File: config.mk
export PLATFORM = ihp-sg13g2
export DESIGN_NAME = cache_port_arbiter
export DESIGN_NICKNAME = d
export VERILOG_FILES = /design/src/rtl/arb_pkg.sv /design/src/rtl/rr_arb2.sv /design/src/rtl/cache_port_arbiter.sv
export SDC_FILE = /design/constraint.sdc
export NUM_CORES = 1
export LEC_CHECK = 0
export BUFFER_PORTS_ARGS = -buffer_cell sg13g2_buf_1
export CORE_MARGIN = 25
export CORE_UTILIZATION = 25
export CTS_CLUSTER_DIAMETER = 150
export CTS_CLUSTER_SIZE = 6
export DETAILED_ROUTE_END_ITERATION = 8
export GPL_TIMING_DRIVEN = 0
export HOLD_SLACK_MARGIN = 0.15
export MAX_ROUTING_LAYER = Metal4
export PLACE_DENSITY = 0.48
export SETUP_SLACK_MARGIN = 0.4
export SLEW_MARGIN = 15
export SYNTH_ARGS = -nofsm -noshare
export SYNTH_HDL_FRONTEND = slang
export SYNTH_SLANG_ARGS = --single-unit
File: constraint.sdc
create_clock -name clk -period 1.1 [get_ports clk]
set_clock_uncertainty 0.05 [all_clocks]
set_input_delay 0.11 -clock clk [delete_from_list [all_inputs] [get_ports clk]]
set_output_delay 0.11 -clock clk [all_outputs]
set_load 0.005 [all_outputs]
File: src/rtl/arb_pkg.sv
// Shared types and defaults for the cache port arbiter.
package arb_pkg;

  typedef enum logic [1:0] {
    ST_IDLE,
    ST_BUSY,
    ST_RESP
  } state_e;

  typedef enum logic [1:0] {
    OWN_NONE,
    OWN_INSTR,
    OWN_DATA
  } owner_e;

  localparam int ARB_TIMEOUT_DEFAULT = 255;

endpackage

File: src/rtl/rr_arb2.sv
// Two-requester round-robin picker: purely combinational grant, fairness from last_grant.
module rr_arb2
  import arb_pkg::*;
(
  input  logic   i_req_i,
  input  logic   d_req_i,
  input  owner_e last_grant_i,
  output logic   i_gnt_o,
  output logic   d_gnt_o
);

  // Fetch yields only when both ask and fetch was the one served last.
  always_comb begin
    i_gnt_o = i_req_i && (!d_req_i || (last_grant_i != OWN_INSTR));
    d_gnt_o = d_req_i && !i_gnt_o;
  end

endmodule

File: src/rtl/cache_port_arbiter.sv
// Shares one cache port between instruction fetch and data access.
// IDLE accepts, BUSY holds strobes until completion or timeout, RESP pulses done.
module cache_port_arbiter
  import arb_pkg::*;
#(
  parameter int ADDR_W  = 64,
  parameter int DATA_W  = 64,
  parameter int TIMEOUT = ARB_TIMEOUT_DEFAULT
) (
  input  logic              clk,
  input  logic              reset,
  input  logic              i_valid,
  input  logic [ADDR_W-1:0] i_addr,
  input  logic              i_flush,
  output logic              i_done,
  output logic [DATA_W-1:0] i_rdata,
  input  logic              d_valid,
  input  logic              d_write,
  input  logic [ADDR_W-1:0] d_addr,
  input  logic [DATA_W-1:0] d_wdata,
  input  logic [7:0]        d_be,
  output logic              d_done,
  output logic [DATA_W-1:0] d_rdata,
  output logic              mem_read_enable,
  output logic              mem_write_enable,
  output logic [ADDR_W-1:0] mem_address,
  output logic [DATA_W-1:0] mem_write_data,
  output logic [7:0]        mem_byte_enable,
  input  logic [DATA_W-1:0] mem_read_data,
  input  logic              mem_data_valid,
  input  logic              mem_write_complete,
  output logic              err
);

  localparam logic [15:0] CNT_LAST = 16'(TIMEOUT - 1);

  state_e            state_q, state_d;
  owner_e            owner_q, owner_d;
  owner_e            last_q, last_d;
  logic [15:0]       cnt_q, cnt_d;
  logic              kill_q, kill_d;
  logic              err_q, err_d;
  logic              write_q, write_d;
  logic [ADDR_W-1:0] addr_q, addr_d;
  logic [DATA_W-1:0] wdata_q, wdata_d;
  logic [7:0]        be_q, be_d;
  logic [DATA_W-1:0] irdata_q, irdata_d;
  logic [DATA_W-1:0] drdata_q, drdata_d;

  logic i_gnt, d_gnt;
  logic finished;
  logic fetch_killed;

  rr_arb2 u_rr_arb2 (
    .i_req_i      (i_valid),
    .d_req_i      (d_valid),
    .last_grant_i (last_q),
    .i_gnt_o      (i_gnt),
    .d_gnt_o      (d_gnt)
  );

  always_ff @(posedge clk) begin
    if (reset) begin
      state_q  <= ST_IDLE;
      owner_q  <= OWN_NONE;
      last_q   <= OWN_DATA;
      cnt_q    <= '0;
      kill_q   <= 1'b0;
      err_q    <= 1'b0;
      write_q  <= 1'b0;
      addr_q   <= '0;
      wdata_q  <= '0;
      be_q     <= '0;
      irdata_q <= '0;
      drdata_q <= '0;
    end else begin
      state_q  <= state_d;
      owner_q  <= owner_d;
      last_q   <= last_d;
      cnt_q    <= cnt_d;
      kill_q   <= kill_d;
      err_q    <= err_d;
      write_q  <= write_d;
      addr_q   <= addr_d;
      wdata_q  <= wdata_d;
      be_q     <= be_d;
      irdata_q <= irdata_d;
      drdata_q <= drdata_d;
    end
  end

  // Only the completion matching the latched direction ends BUSY.
  assign finished = write_q ? mem_write_complete : mem_data_valid;

  always_comb begin
    state_d  = state_q;
    owner_d  = owner_q;
    last_d   = last_q;
    cnt_d    = cnt_q;
    kill_d   = kill_q;
    err_d    = err_q;
    write_d  = write_q;
    addr_d   = addr_q;
    wdata_d  = wdata_q;
    be_d     = be_q;
    irdata_d = irdata_q;
    drdata_d = drdata_q;
    unique case (state_q)
      ST_IDLE: begin
        if (i_gnt || d_gnt) begin
          state_d = ST_BUSY;
          owner_d = i_gnt ? OWN_INSTR : OWN_DATA;
          addr_d  = i_gnt ? i_addr : d_addr;
          wdata_d = i_gnt ? '0 : d_wdata;
          be_d    = i_gnt ? '0 : d_be;
          write_d = d_gnt && d_write;
          cnt_d   = '0;
          kill_d  = 1'b0;
          err_d   = 1'b0;
        end
      end
      ST_BUSY: begin
        if ((owner_q == OWN_INSTR) && i_flush) kill_d = 1'b1;
        if (finished) begin
          state_d = ST_RESP;
          if (!write_q && (owner_q == OWN_INSTR)) irdata_d = mem_read_data;
          if (!write_q && (owner_q == OWN_DATA))  drdata_d = mem_read_data;
        end else if (cnt_q == CNT_LAST) begin
          state_d = ST_RESP;
          err_d   = 1'b1;
        end else begin
          cnt_d = cnt_q + 16'd1;
        end
      end
      ST_RESP: begin
        state_d = ST_IDLE;
        last_d  = owner_q;
        owner_d = OWN_NONE;
        kill_d  = 1'b0;
        err_d   = 1'b0;
      end
      default: state_d = ST_IDLE;
    endcase
  end

  // A flush during the RESP cycle itself still suppresses the fetch response.
  assign fetch_killed = kill_q || i_flush;

  assign i_done           = (state_q == ST_RESP) && (owner_q == OWN_INSTR) && !fetch_killed;
  assign d_done           = (state_q == ST_RESP) && (owner_q == OWN_DATA);
  assign err              = (state_q == ST_RESP) && err_q &&
                            !((owner_q == OWN_INSTR) && fetch_killed);
  assign mem_read_enable  = (state_q == ST_BUSY) && !write_q;
  assign mem_write_enable = (state_q == ST_BUSY) && write_q;
  assign mem_address      = addr_q;
  assign mem_write_data   = wdata_q;
  assign mem_byte_enable  = be_q;
  assign i_rdata          = irdata_q;
  assign d_rdata          = drdata_q;

endmodule

==> results.txt, run 1 <==
In this run the cell area measured after placement is 31500 um2. Total global routing overflow: 0. For the detailed placement HPWL, the log shows 69.5 mm.

The root buffer selected by CTS is buf_16. Entering global routing, the biggest net connects 9 pins. Die span in x: 361 um. The tools report the part of the total power dissipated in the clock network as 0.389. The signal on the critical path passes through buf_8 > nand2b_1 > buf_8 > buf_16 > or4_1 > buf_8 > buf_16 > buf_16 > buf_16 > nand2_2 > a21oi_2. Dividing total power by cell area gives a power density of 670 nW/um2. The final layout contains 3117 nets. The most common cell type on the critical path is buf_16. The number of global-route vias before repair is 15869. For hold timing, the worst endpoint is write_q$_SDFFE_PP0P_. The clock latency reported for the late side of the worst-skew pair was 0.29 ns; the total inserted antenna cells was 0. The maximum fanout encountered on the critical timing path is 8, and the routed wire length on Metal3 is 46.7 mm. Registers take 14300 um2.

The checks that failed: negative setup slack. TritonCTS built the clock tree. The post-route setup TNS is -51.96 ns, and the achievable clock frequency is 737 MHz. The first-pass GRT wire length was 130 mm; the max-slew violation total from the final report was 0. In this run, post-CTS hold repair placed 265 buffers. For the die area, the log shows 131000 um2. The average instance in the mapped netlist occupies 16.9 um2. The final setup violation count was 288; the starting density of the core was 0.252. The tree built by TritonCTS fans out to 289 sinks.

STA puts the critical path data arrival time at 1.47 ns. The final critical-path share of the clock period was 1.23; the area of the multi-input gates was 10000 um2. The final routed DRC violation total is 0, and the number of antenna violations at the first check in global routing is 0.

Worst hold path startpoint: d_write. From bottom edge to top edge, the die measures 361 um. For the routed length on Metal2, the log shows 44.6 mm. Count of standard-cell rows: 82.

Highest routed metal layer: Metal4. The H-tree was split into 3 levels. The run finished, with violations left. Along the worst hold path, the cell count comes to 3. The detailed router finished its first iteration with 694 violations. STA classifies the critical path startpoint as a flip-flop.

The predominant post-synthesis flop cell is dfrbpq_1. The worst-margin pin slew is 0.295 ns, and the boundary pin count is 541. Type of the tightest min-delay check: primary input to flip-flop. The region available for standard cell placement spans 96300 um2. The logs give 0.138 for the combinational share of power and -0.257 ns for the worst setup margin.

The standard cell with the maximum stage delay on the critical path is dfrbpq_2. Synthesis instantiated 31 different standard cells from the library. The tools report the relative max-transition margin as 0.882.

Grouping stages by cell kind, the critical path spends the most delay in buffers and inverters. During tapcell insertion the tool placed 0 well taps. The routed layout has 14797 vias. For the total routing resource utilization after global routing, the log shows 0.122. TritonCTS created 58 clock buffers. The share of power burned in registers is 0.472. The total placed cells including tap cells was 2373; the total iterations of the first detailed-routing run was 4. The number of hold-slack violations in the final timing report is 0, and the number of standard cells in the final layout excluding fillers is 2852.

After detailed routing, the total wire length is 93.6 mm. The number of cells on the worst reg-to-reg path is 11. For the finished layout, the period the worst path requires is 1.36 ns. Ranked by total cell area, the synthesized netlist is headed by dfrbpq_1 58%, nand2_1 10%, a21oi_1 10%. The post-placement worst setup slack is -0.898 ns.

In the detailed route, the total length drawn on Metal4 is 2.22 mm. For the share of synthesized area occupied by flip-flops and latches, the log shows 0.584. The endpoint of the worst register-to-register path was i_rdata[29]$_SDFFE_PP0P_.

The number of buffers and inverters on the critical path is 7. The internal power of the cells totals 26.1 mW. The type of destination of the critical path is a flip-flop.

Largest area contributor in the netlist: dfrbpq_1. In this run the power spent charging and discharging nets is 5.88 mW. Worst setup path category: flip-flop to flip-flop. The total non-filler cell area in the finished layout was 47700 um2; the number of max-fanout violations in the final report was 0.

Counting flops and latches in the post-synthesis netlist gives 289. The filler cells instantiated in the layout total 5354. Once detail routing completed, the nets flagged for antenna violations numbered 0. The mapped netlist covers 24300 um2. The slack of the worst reg-to-reg path came out at -0.26 ns. Dividing the detail-routed wire length by the instance count gives 32.8 um.

On the worst path, the slowest cell contributes a delay of 0.18 ns. At the worst endpoint, the required time is 1.21 ns. Buffers placed on the I/O ports in this run total 538. The routability-driven placement congestion ratio was 0.800.

Standby leakage power: 3550 nW. For the number of standard cells after synthesis, the log shows 1439. The run gives 3 as the number of buffers on the longest clock path. The commonest non-fill, non-tap cell in the layout was buf_1. The switching part of the total was 0.184. The startpoint of the worst register-to-register path was state_q[1]$_SDFFE_PP0P_. Fraction of final layout cells with drive strength greater than 1: 0.287.

The peak ir drop on the vdd network is 61.6 mV, and the area added between synthesis and finish is 96.6%. The share of the synthesized area in the top cell type was 0.584; the count of synthesis-stage warnings from yosys was 1. Setup repair after global routing could not meet its margin everywhere. Clock-pin slew was measured on the worst setup and hold paths at 0.02 ns.

Across the run, the number of max-cap violations was 0. In the layout the commonest cells are 615 x buf_1, 289 x tiehi, 265 x dlygate4sd3_1. After detailed routing, the number of vias per cell comes to 5.19.
-- repair_timing --
action / CTS / global route
pin swaps: 119 / 125
gates resized for setup: 528 / 507
setup endpoints to repair: 558 / 558
setup buffers: 54 / 93
endpoints found under the hold margin: 270 / 4
-- worst reg2reg max path, delay by kind of cell, from the launching register on --
family / cells / stage delay, ns
buffers and inverters: 7 / 0.61
AND/OR/NAND/NOR: 3 / 0.33
flip-flops: 1 / 0.18
AO/OA/AOI/OAI: 1 / 0.05
-- cell type report --
class	count	share of cell area
Tie cell	289	0.0440
Clock inverter	2	0.000342
Inverter	83	0.00947
Clock buffer	65	0.0618
Sequential cell	289	0.299
Multi-Input combinational cell	939	0.211
Timing Repair Buffer	1058	0.309
Buffer	127	0.0661
-- layer usage --
| layer | vias up | global-route usage |
|---|---|---|
| Metal1 | 7615 | - |
| Metal2 | 6900 | 0.192 |
| Metal3 | 282 | 0.163 |
| Metal4 | 0 | 0.00281 |
| Metal5 | - | - |
-- how the worst max path moves through the flow --
stage | start | to | depth (start not counted)
6_report | state_q[1]$_SDFFE_PP0P_ | i_rdata[29]$_SDFFE_PP0P_ | 11
4_1_cts | state_q[1]$_SDFFE_PP0P_ | i_rdata[9]$_SDFFE_PP0P_ | 11
3_3_place_gp | state_q[0]$_SDFFE_PP0P_ | mem_write_data[58]$_SDFFE_PP0P_ | 8
5_1_grt | state_q[1]$_SDFFE_PP0P_ | mem_write_data[32]$_SDFFE_PP0P_ | 10
2_1_floorplan | write_q$_SDFFE_PP0P_ | cnt_q[9]$_SDFFE_PP0P_ | 8
3_5_place_dp | state_q[0]$_SDFFE_PP0P_ | i_rdata[15]$_SDFFE_PP0P_ | 11
-- cells in the mapped netlist (all sizes together), types with 7 or more instances --
library cell / instances
nand3: 27
dfrbpq: 289
buf: 127
inv: 83
nand2: 345
o21ai: 150
nor3: 7
and3: 67
and2: 7
nor2: 13
a21oi: 270
nor4: 8
nand4: 8
-- registers in the layout (all words and copies together) (netlist names) --
name             flops
d_rdata             64
cnt_q               16
mem_write_data      64
i_rdata             64
last_q               2
kill_q               1
state_q              2
write_q              1
mem_address         64
err_q                1
owner_q              2
mem_byte_enable      8
-- kinds of logic after synthesis --
family,after synthesis,share of synthesized area
other cells,1,0.000299
buf+inv,210,0.0747
mux,1,0.000748
flops,289,0.584
simple gates,511,0.180
compound gates,427,0.161
-- metrics by stage --
stage / utilization / hold WS, ns / power [mW]
finish: 0.495 / 0.0219 / 31.9
global route: 0.495 / 0.0267 / 32.9
CTS: 0.450 / -0.0144 / 31.3
detailed placement: 0.327 / 0.225 / 17.3
global placement: 0.319 / 0.220 / 17.1
floorplan: - / 0.166 / 16.1
-- power by group through the flow --
| stage | registers (mW) | logic (mW) | clock network, mW |
|---|---|---|---|
| global placement | 15.1 | 2.01 | 0 |
| detailed placement | 15.2 | 2.13 | 0 |
| finish | 15.1 | 4.42 | 12.4 |
| floorplan | 15.1 | 1.01 | 0 |
| global route | 15.1 | 4.70 | 13.1 |
| CTS | 15.1 | 3.59 | 12.6 |
Power figures use the tool's default switching activity.
==> run 2, diff against run 1 <==
ABC_AREA = 1   (was unset)
CAP_MARGIN = 20   (was unset)
PLACE_DENSITY = 0.49   (was 0.48)
==> results.txt, run 2 <==
The tools report the distinct cell type count after synthesis as 27 (was 31). The worst hold margin was 0.125 ns (was 0.0219 ns). The average size of a mapped cell is 17.7 um2 (was 16.9 um2). The count of synthesis-stage warnings from yosys came out at 1 (unchanged). The largest area contributor in the netlist was dfrbpq_1 (unchanged).

Count of max-cap constraint violations: 0 (unchanged). The maximum fanout encountered on the critical timing path came out at 4 (was 8). The peak ir drop on the vdd network is 14.4 mV (was 61.6 mV). The most frequent cell after synthesis was dfrbpq_1 (was nand2_1). The worst-margin pin slew works out to 0.304 ns (was 0.295 ns). The pin count of the biggest net entering global routing is 9 (unchanged), and the combinational share of power is 0.138 (about the same).

The run gives 0.471 (was 0.472) as the share of power burned in registers. The area added between synthesis and finish works out to 102% (was 96.6%). The routability-driven placement congestion ratio is 0.797 (was 0.800). Commonest cells post-synth: 289 x dfrbpq_1, 195 x a21oi_1, 155 x inv_1 (was 345 x nand2_1, 289 x dfrbpq_1, 269 x a21oi_1).

The number of buffers inserted during clock tree synthesis came out at 58 (unchanged). Standard cell with the maximum stage delay on the critical path: dfrbpq_2 (unchanged). The number of buffers on the longest clock path is 3 (unchanged). The parity-gate share of the synthesized area counting xor and xnor cells came out at 0 (unchanged). The logs give 290 (was 288) for the final setup violation count and 1.21 ns (about the same) for the required time at the worst-slack endpoint.

The delay contributed by the slowest stage of the critical path is 0.19 ns (was 0.18 ns). The number of hold-slack violations in the final timing report was 0 (unchanged). Number of port buffers: 540 (was 538). The design internal power was 26.2 mW (was 26.1 mW).

The net switching component of the power was 5.93 mW (was 5.88 mW); the clock latency reported for the late side of the worst-skew pair was 0.28 ns (was 0.29 ns). For the number of antenna violations at the first check in global routing, the log shows 0 (unchanged). The count of hold-fix buffers inserted at cts is 267 (was 265), and the standby leakage power is 3160 nW (was 3550 nW). The number of tap cells inserted was 0 (unchanged). Number of H-tree levels: 3 (unchanged).

Series of cell instances along the critical path: buf_2 > a21oi_1 > nand2_1 > nand2_1 > o21ai_1 > buf_2 > buf_1 > buf_1 > o21ai_1 > and3_1 (was buf_8 > nand2b_1 > buf_8 > buf_16 > or4_1 > buf_8 > buf_16 > buf_16 > buf_16 > nand2_2 > a21oi_2). The root buffer selected by CTS is buf_16 (unchanged). The synthesized area is 22400 um2 (was 24300 um2), and the placeable core region is 88000 um2 (was 96300 um2).

The worst setup margin was -0.278 ns (was -0.257 ns); the final net count was 3014 (was 3117). The max-slew violation total from the final report came out at 0 (unchanged). The tools report the filler cell count as 4841 (was 5354). For the total routing resource utilization after global routing, the log shows 0.127 (was 0.122). The achievable clock frequency is 726 MHz (was 737 MHz), and the synthesized-area fraction occupied by ao, oa, aoi and oai cells is 0.207 (was 0.161). The multiplexer fraction of the synthesized cell area is 0 (was 0.000748), and the violation count after the first detailed-route iteration is 1062 (was 694). Setup repair after global routing could not meet its margin everywhere. For the Metal4 layer wire length in the routed design, the log shows 4.42 mm (was 2.22 mm). The total iterations of the first detailed-routing run came out at 5 (was 4). The relative max-transition margin was 0.879 (was 0.882).

For the die area, the log shows 122000 um2 (was 131000 um2). The run gives 0.391 (was 0.389) as the part of the total power dissipated in the clock network. The sink count of the clock tree is 289 (unchanged), and the final routed wire length divided by cell count is 32.9 um (was 32.8 um). The highest routed metal layer was Metal4 (unchanged). The tools report the total inserted antenna cells as 0 (unchanged). The kind of launch point of the worst setup path is a flip-flop (unchanged). The tools report the starting density of the core as 0.254 (was 0.252). For the number of standard cells in the final layout excluding fillers, the log shows 2759 (was 2852). The number of stages on the worst hold path is 4 (was 3). Total placed cells including tap cells: 2192 (was 2373).

TritonCTS built the clock tree. The flow ran to the end, but the final reports show violations. The routed length on Metal2 was 45.5 mm (was 44.6 mm).

The fraction of final layout cells with drive strength greater than 1 came out at 0.261 (was 0.287). Cell types occupying the most area after synthesis: dfrbpq_1 63%, a21oi_1 7.9%, o21ai_1 5.8% (was dfrbpq_1 58%, nand2_1 10%, a21oi_1 10%). The run gives 0 (unchanged) as the number of max-fanout violations in the final report.

The floorplan die height was 349 um (was 361 um). The number of nets still failing antenna checks after routing is 0 (unchanged). Number of standard cells after synthesis: 1264 (was 1439). The final routed wirelength across all metal layers is 90.7 mm (was 93.6 mm), and the register clock-pin slew on the reported worst setup and hold paths is 0.03 ns (was 0.02 ns).

The detailed placement HPWL is 67.5 mm (was 69.5 mm). First-pass GRT wire length: 124 mm (was 130 mm). The die span in x works out to 349 um (was 361 um). Predominant post-synthesis flop cell: dfrbpq_1 (unchanged). Highest-count cells in the layout ignoring fill and taps: 595 x buf_1, 289 x tiehi, 267 x dlygate4sd3_1 (was 615 x buf_1, 289 x tiehi, 265 x dlygate4sd3_1).

The switching part of the total is 0.185 (was 0.184). The dominant combinational cell family by area after synthesis was compound AO/OA/AOI/OAI gates (was simple AND/OR/NAND/NOR gates). The worst setup path category is flip-flop to flip-flop (unchanged). The register bit count reported by yosys was 289 (unchanged); the share of synthesized area occupied by flip-flops and latches was 0.633 (was 0.584). The ratio of total power to cell area was 713 nW/um2 (was 670 nW/um2); the final routed DRC violation total was 0 (unchanged).

The boundary pin count is 541 (unchanged). The data arrival time at the worst-slack endpoint was 1.49 ns (was 1.47 ns). The routed wire length on Metal3 is 40.8 mm (was 46.7 mm).

The count of cells along the worst register-to-register path works out to 10 (was 11). The post-placement worst setup slack is -1.06 ns (was -0.898 ns). The number of global-route vias before repair is 15055 (was 15869), and the total global routing overflow is 0 (unchanged).

The synthesized-area fraction occupied by and/or/nand/nor cells is 0.0857 (was 0.180), and the count of standard-cell rows is 78 (was 82). The final critical-path share of the clock period came out at 1.25 (was 1.23). Violations in the final reports: negative setup slack (unchanged). The final critical path time including I/O delays and setup works out to 1.38 ns (was 1.36 ns). For the routed via count, the log shows 14487 (was 14797). The average vias per placed instance works out to 5.25 (was 5.19).

The commonest non-fill, non-tap cell in the layout is buf_1 (unchanged). The type of destination of the critical path is a flip-flop (unchanged). The type of the tightest min-delay check is primary input to flip-flop (unchanged). The share of the synthesized area in the top cell type was 0.633 (was 0.584).
[run 2: changes by cell type after synthesis, sizes merged, moves of 25 or more]
| cell | before | now |
|---|---|---|
| a21oi | 270 | 195 |
| a22oi | 5 | 118 |
| buf | 127 | 102 |
| nand2 | 345 | 64 |
| inv | 83 | 156 |
| and3 | 67 | 2 |
| nor2 | 13 | 117 |
[run 2: final timing paths]
kind                       startpoint                        to  slack (ns)
min                mem_write_complete        err_q$_SDFFE_PP0P_        0.13
min reg2reg  i_rdata[57]$_SDFFE_PP0P_  i_rdata[57]$_SDFFE_PP0P_        0.23
max              write_q$_SDFFE_PP0P_    cnt_q[10]$_SDFFE_PP0P_       -0.28
max reg2reg      write_q$_SDFFE_PP0P_    cnt_q[10]$_SDFFE_PP0P_       -0.28
[run 2: cells by family (layout without fill, tap and decap cells)]
family / after synthesis / after routing
compound gates: 475 / 475
flops: 289 / 289
buf+inv: 258 / 1465
simple gates: 241 / 241
other cells: 1 / 289
[run 2: through the flow]
step	utilization	total power, mW	TNS (ns)	area (um2)
after floorplan	-	16.4	-0.486	25800
after global placement	0.337	17.4	-56.54	29700
after detailed placement	0.346	17.6	-203.30	30400
after CTS	0.480	31.6	-38.44	42300
after global routing	0.512	33.1	-66.05	45100
final	0.512	32.2	-41.68	45100
[run 2: timing repair]
action,4_1_cts,5_1_grt
endpoints found under the setup margin,558,558
setup buffers,149,74
pin swaps,64,76
resized for setup,539,294
hold endpoints to repair,267,1
[run 2: area by class of cell]
class | instances | area (um2) | share of cell area
plain buffers | 102 | 2410 | 0.0535
clock buffers | 75 | 3020 | 0.0670
clock inverters | 2 | 16.3 | 0.000362
inverters | 156 | 905 | 0.0201
multi-input cells | 716 | 7170 | 0.159
flip-flops and latches | 289 | 14400 | 0.319
tie cells | 289 | 2100 | 0.0465
repair buffers | 1130 | 15100 | 0.334
[run 2: power by group through the flow]
stage	combinational [mW]	sequential (mW)	clock (mW)
finish	4.45	15.1	12.6
global route	4.74	15.2	13.1
CTS	3.81	15.1	12.7
detailed placement	2.40	15.2	0
global placement	2.22	15.1	0
floorplan	1.24	15.1	0
[run 2: metal layers]
layer / global-route usage / vias to the layer above
Metal5: - / -
Metal2: 0.219 / 6729
Metal1: - / 7256
Metal4: 0.00484 / 0
Metal3: 0.152 / 502
[run 2: worst max-delay path, delay by kind of cell (launching register included)]
kind | cells | cell delay, ns
buf+inv | 4 | 0.35
simple gates | 3 | 0.34
compound gates | 3 | 0.32
flops | 1 | 0.19
==> run 3, diff against run 2 <==
CELL_PAD_IN_SITES_DETAIL_PLACEMENT = 1   (was unset)
CELL_PAD_IN_SITES_GLOBAL_PLACEMENT = 1   (was unset)
PLACE_DENSITY = 0.6   (was 0.49)
==> results.txt, run 3 (same netlist as run 2, synthesis figures left out) <==
The share of power burned in registers was 0.465 (was 0.471). The logs give 0 (unchanged) for the count of max-cap constraint violations and 654 MHz (was 726 MHz) for the achievable clock frequency. The part of the total power dissipated in the clock network came out at 0.390 (was 0.391). TritonCTS built the clock tree. Counting stages on the worst path, the most repeated cell is buf_2.

The number of standard cells in the final layout excluding fillers was 2750 (was 2759). The switching part of the total works out to 0.191 (was 0.185). The number of hold-slack violations in the final timing report was 0 (unchanged); the starting density of the core was 0.254 (unchanged). The count of cells along the worst register-to-register path came out at 16 (was 10). The logs give 9 (unchanged) for the pin count of the biggest net entering global routing and 0 (unchanged) for the number of nets still failing antenna checks after routing. The number of global-route vias before repair was 15716 (was 15055); the final routed wire length divided by cell count was 37.9 um (was 32.9 um). The number of buffers on the longest clock path was 3 (unchanged); the final critical-path share of the clock period was 1.39 (was 1.25).

The total routing resource utilization after global routing was 0.141 (was 0.127); the total placed cells including tap cells was 2192 (unchanged). The violation count after the first detailed-route iteration is 1005 (was 1062). The commonest non-fill, non-tap cell in the layout was buf_1 (unchanged). Highest-count cells in the layout ignoring fill and taps: 601 x buf_1, 289 x tiehi, 267 x dlygate4sd3_1 (was 595 x buf_1, 289 x tiehi, 267 x dlygate4sd3_1). The number of port buffers works out to 540 (unchanged). Violations in the final reports: negative setup slack (unchanged). The standby leakage power is 2870 nW (was 3160 nW), and the delay contributed by the slowest stage of the critical path is 0.19 ns (about the same). The average vias per placed instance came out at 5.47 (was 5.25). Worst setup path category: flip-flop to flip-flop (unchanged).

The logs give 88000 um2 (unchanged) for the placeable core region and 0.0792 ns (was 0.125 ns) for the worst hold margin. The relative max-transition margin is 0.898 (was 0.879), and the fraction of final layout cells with drive strength greater than 1 is 0.258 (was 0.261). The data arrival time at the worst-slack endpoint came out at 1.65 ns (was 1.49 ns). The area added between synthesis and finish is 106% (was 102%).

The routability-driven placement congestion ratio came out at 0.812 (was 0.797). The total global routing overflow came out at 0 (unchanged). The worst setup margin was -0.430 ns (was -0.278 ns). The sink count of the clock tree was 289 (unchanged). The family of cells with the greatest summed delay on the critical path was buffers and inverters (unchanged). The maximum fanout encountered on the critical timing path came out at 2 (was 4). The boundary pin count is 541 (unchanged), and the number of max-fanout violations in the final report is 0 (unchanged). The total iterations of the first detailed-routing run is 5 (unchanged), and the die span in x is 349 um (unchanged). The peak ir drop on the vdd network was 14.4 mV (about the same); the post-detailed-placement cell area was 30400 um2 (unchanged). The post-route setup TNS came out at -51.66 ns (was -41.68 ns).

The tools report the final setup violation count as 290 (unchanged). The root buffer selected by CTS was buf_16 (unchanged). The final net count was 2999 (was 3014); the final routed DRC violation total was 0 (unchanged). The ratio of total power to cell area was 710 nW/um2 (was 713 nW/um2); the routed via count was 15051 (was 14487). The kind of launch point of the worst setup path is a flip-flop (unchanged).

Final routed wirelength across all metal layers: 104 mm (was 90.7 mm). The number of H-tree levels was 3 (unchanged); the count of hold-fix buffers inserted at cts was 267 (unchanged). Number of cells on the critical path: 16 (was 10). The combinational share of power was 0.146 (was 0.138).

The tools report the die area as 122000 um2 (unchanged). The detailed placement HPWL was 70.4 mm (was 67.5 mm). The max-slew violation total from the final report came out at 0 (unchanged).

The type of the tightest min-delay check is primary input to flip-flop (unchanged). The logs give 2 (was 0) for the number of antenna violations at the first check in global routing and 138 mm (was 124 mm) for the first-pass GRT wire length. Number of buffers inserted during clock tree synthesis: 58 (unchanged). Series of cell instances along the critical path: nand2_2 > buf_2 > buf_2 > buf_2 > buf_1 > buf_1 > buf_1 > buf_2 > buf_2 > buf_1 > buf_1 > buf_2 > nor2_2 > o21ai_1 > a22oi_1 > nor2_1 (was buf_2 > a21oi_1 > nand2_1 > nand2_1 > o21ai_1 > buf_2 > buf_1 > buf_1 > o21ai_1 > and3_1). The net switching component of the power is 6.22 mW (was 5.93 mW), and the clock latency reported for the late side of the worst-skew pair is 0.29 ns (was 0.28 ns). The floorplan die height is 349 um (unchanged). The run finished, with violations left. The total non-filler cell area in the finished layout is 46000 um2 (was 45100 um2). The register clock-pin slew on the reported worst setup and hold paths came out at 0.02 ns (was 0.03 ns). Number of tap cells inserted: 0 (unchanged). The type of destination of the critical path is a flip-flop (unchanged). The count of standard-cell rows came out at 78 (unchanged). The final critical path time including I/O delays and setup was 1.53 ns (was 1.38 ns). The number of buffers and inverters on the critical path was 11 (was 4).

The standard cell with the maximum stage delay on the critical path was dfrbpq_2 (unchanged). The worst-margin pin slew works out to 0.256 ns (was 0.304 ns). The run gives 1.22 ns (was 1.21 ns) as the required time at the worst-slack endpoint. The number of stages on the worst hold path came out at 4 (unchanged). Design internal power: 26.4 mW (was 26.2 mW). Setup repair after global routing could not meet its margin everywhere.
==> run 3: changes by cell type in the layout (fill, tap and decap cells not counted), sizes merged <==
cell       before   now
antennanp       0     1
buf          1040  1030
==> run 3: tightest hold or removal path, delay by kind of cell <==
family	cells	cell delay, ns
simple gates	1	0.06
buf+inv	1	0.05
compound gates	2	0.16
==> run 3: routing by layer <==
layer	GRT usage	vias to the layer above	wire length [um]
Metal1	-	7237	-
Metal2	0.246	7358	54700
Metal3	0.165	456	45500
Metal4	0.00571	0	4150
Metal5	-	-	0
==> run 3: worst paths after layout <==
check / slack (ns) / start / end
setup reg to reg: -0.43 / cnt_q[6]$_SDFFE_PP0P_ / cnt_q[8]$_SDFFE_PP0P_
hold / removal: 0.08 / mem_write_complete / err_q$_SDFFE_PP0P_
hold reg to reg: 0.23 / d_rdata[56]$_SDFFE_PP0P_ / d_rdata[56]$_SDFFE_PP0P_
setup / recovery: -0.43 / cnt_q[6]$_SDFFE_PP0P_ / cnt_q[8]$_SDFFE_PP0P_
==> run 3: cell type report <==
type                       instances  area [um2]
tie                              289        2100
antenna                            1        5.44
sequential                       289       14400
inverter                         156         905
timing repair buffer            1115       15700
fill                            5619       42000
multi-input combinational        716        7290
clock buffer                      80        3060
buffer                           102        2500
clock inverter                     2        16.3
==> run 3: what timing repair did <==
action                                  CTS  global route
pin swaps                                81           108
hold endpoints to repair                268             2
gates cloned                              0             0
gates resized for setup                 536           329
endpoints found under the setup margin  558           558
setup buffers                           134            74
==> run 3: power groups by stage <==
stage	clock, mW	sequential (mW)	combinational (mW)
2_1_floorplan	0	15.1	1.24
3_3_place_gp	0	15.1	2.23
3_5_place_dp	0	15.2	2.42
4_1_cts	12.8	15.1	3.85
5_1_grt	13.2	15.2	5.03
6_report	12.7	15.2	4.76
==> run 3: stage by stage <==
stage | power (mW) | util | setup slack [ns]
finish | 32.6 | 0.522 | -0.430
global route | 33.5 | 0.522 | -0.502
CTS | 31.7 | 0.487 | -0.259
detailed placement | 17.6 | 0.346 | -1.08
global placement | 17.4 | 0.337 | -0.401
floorplan | 16.4 | - | -0.0630
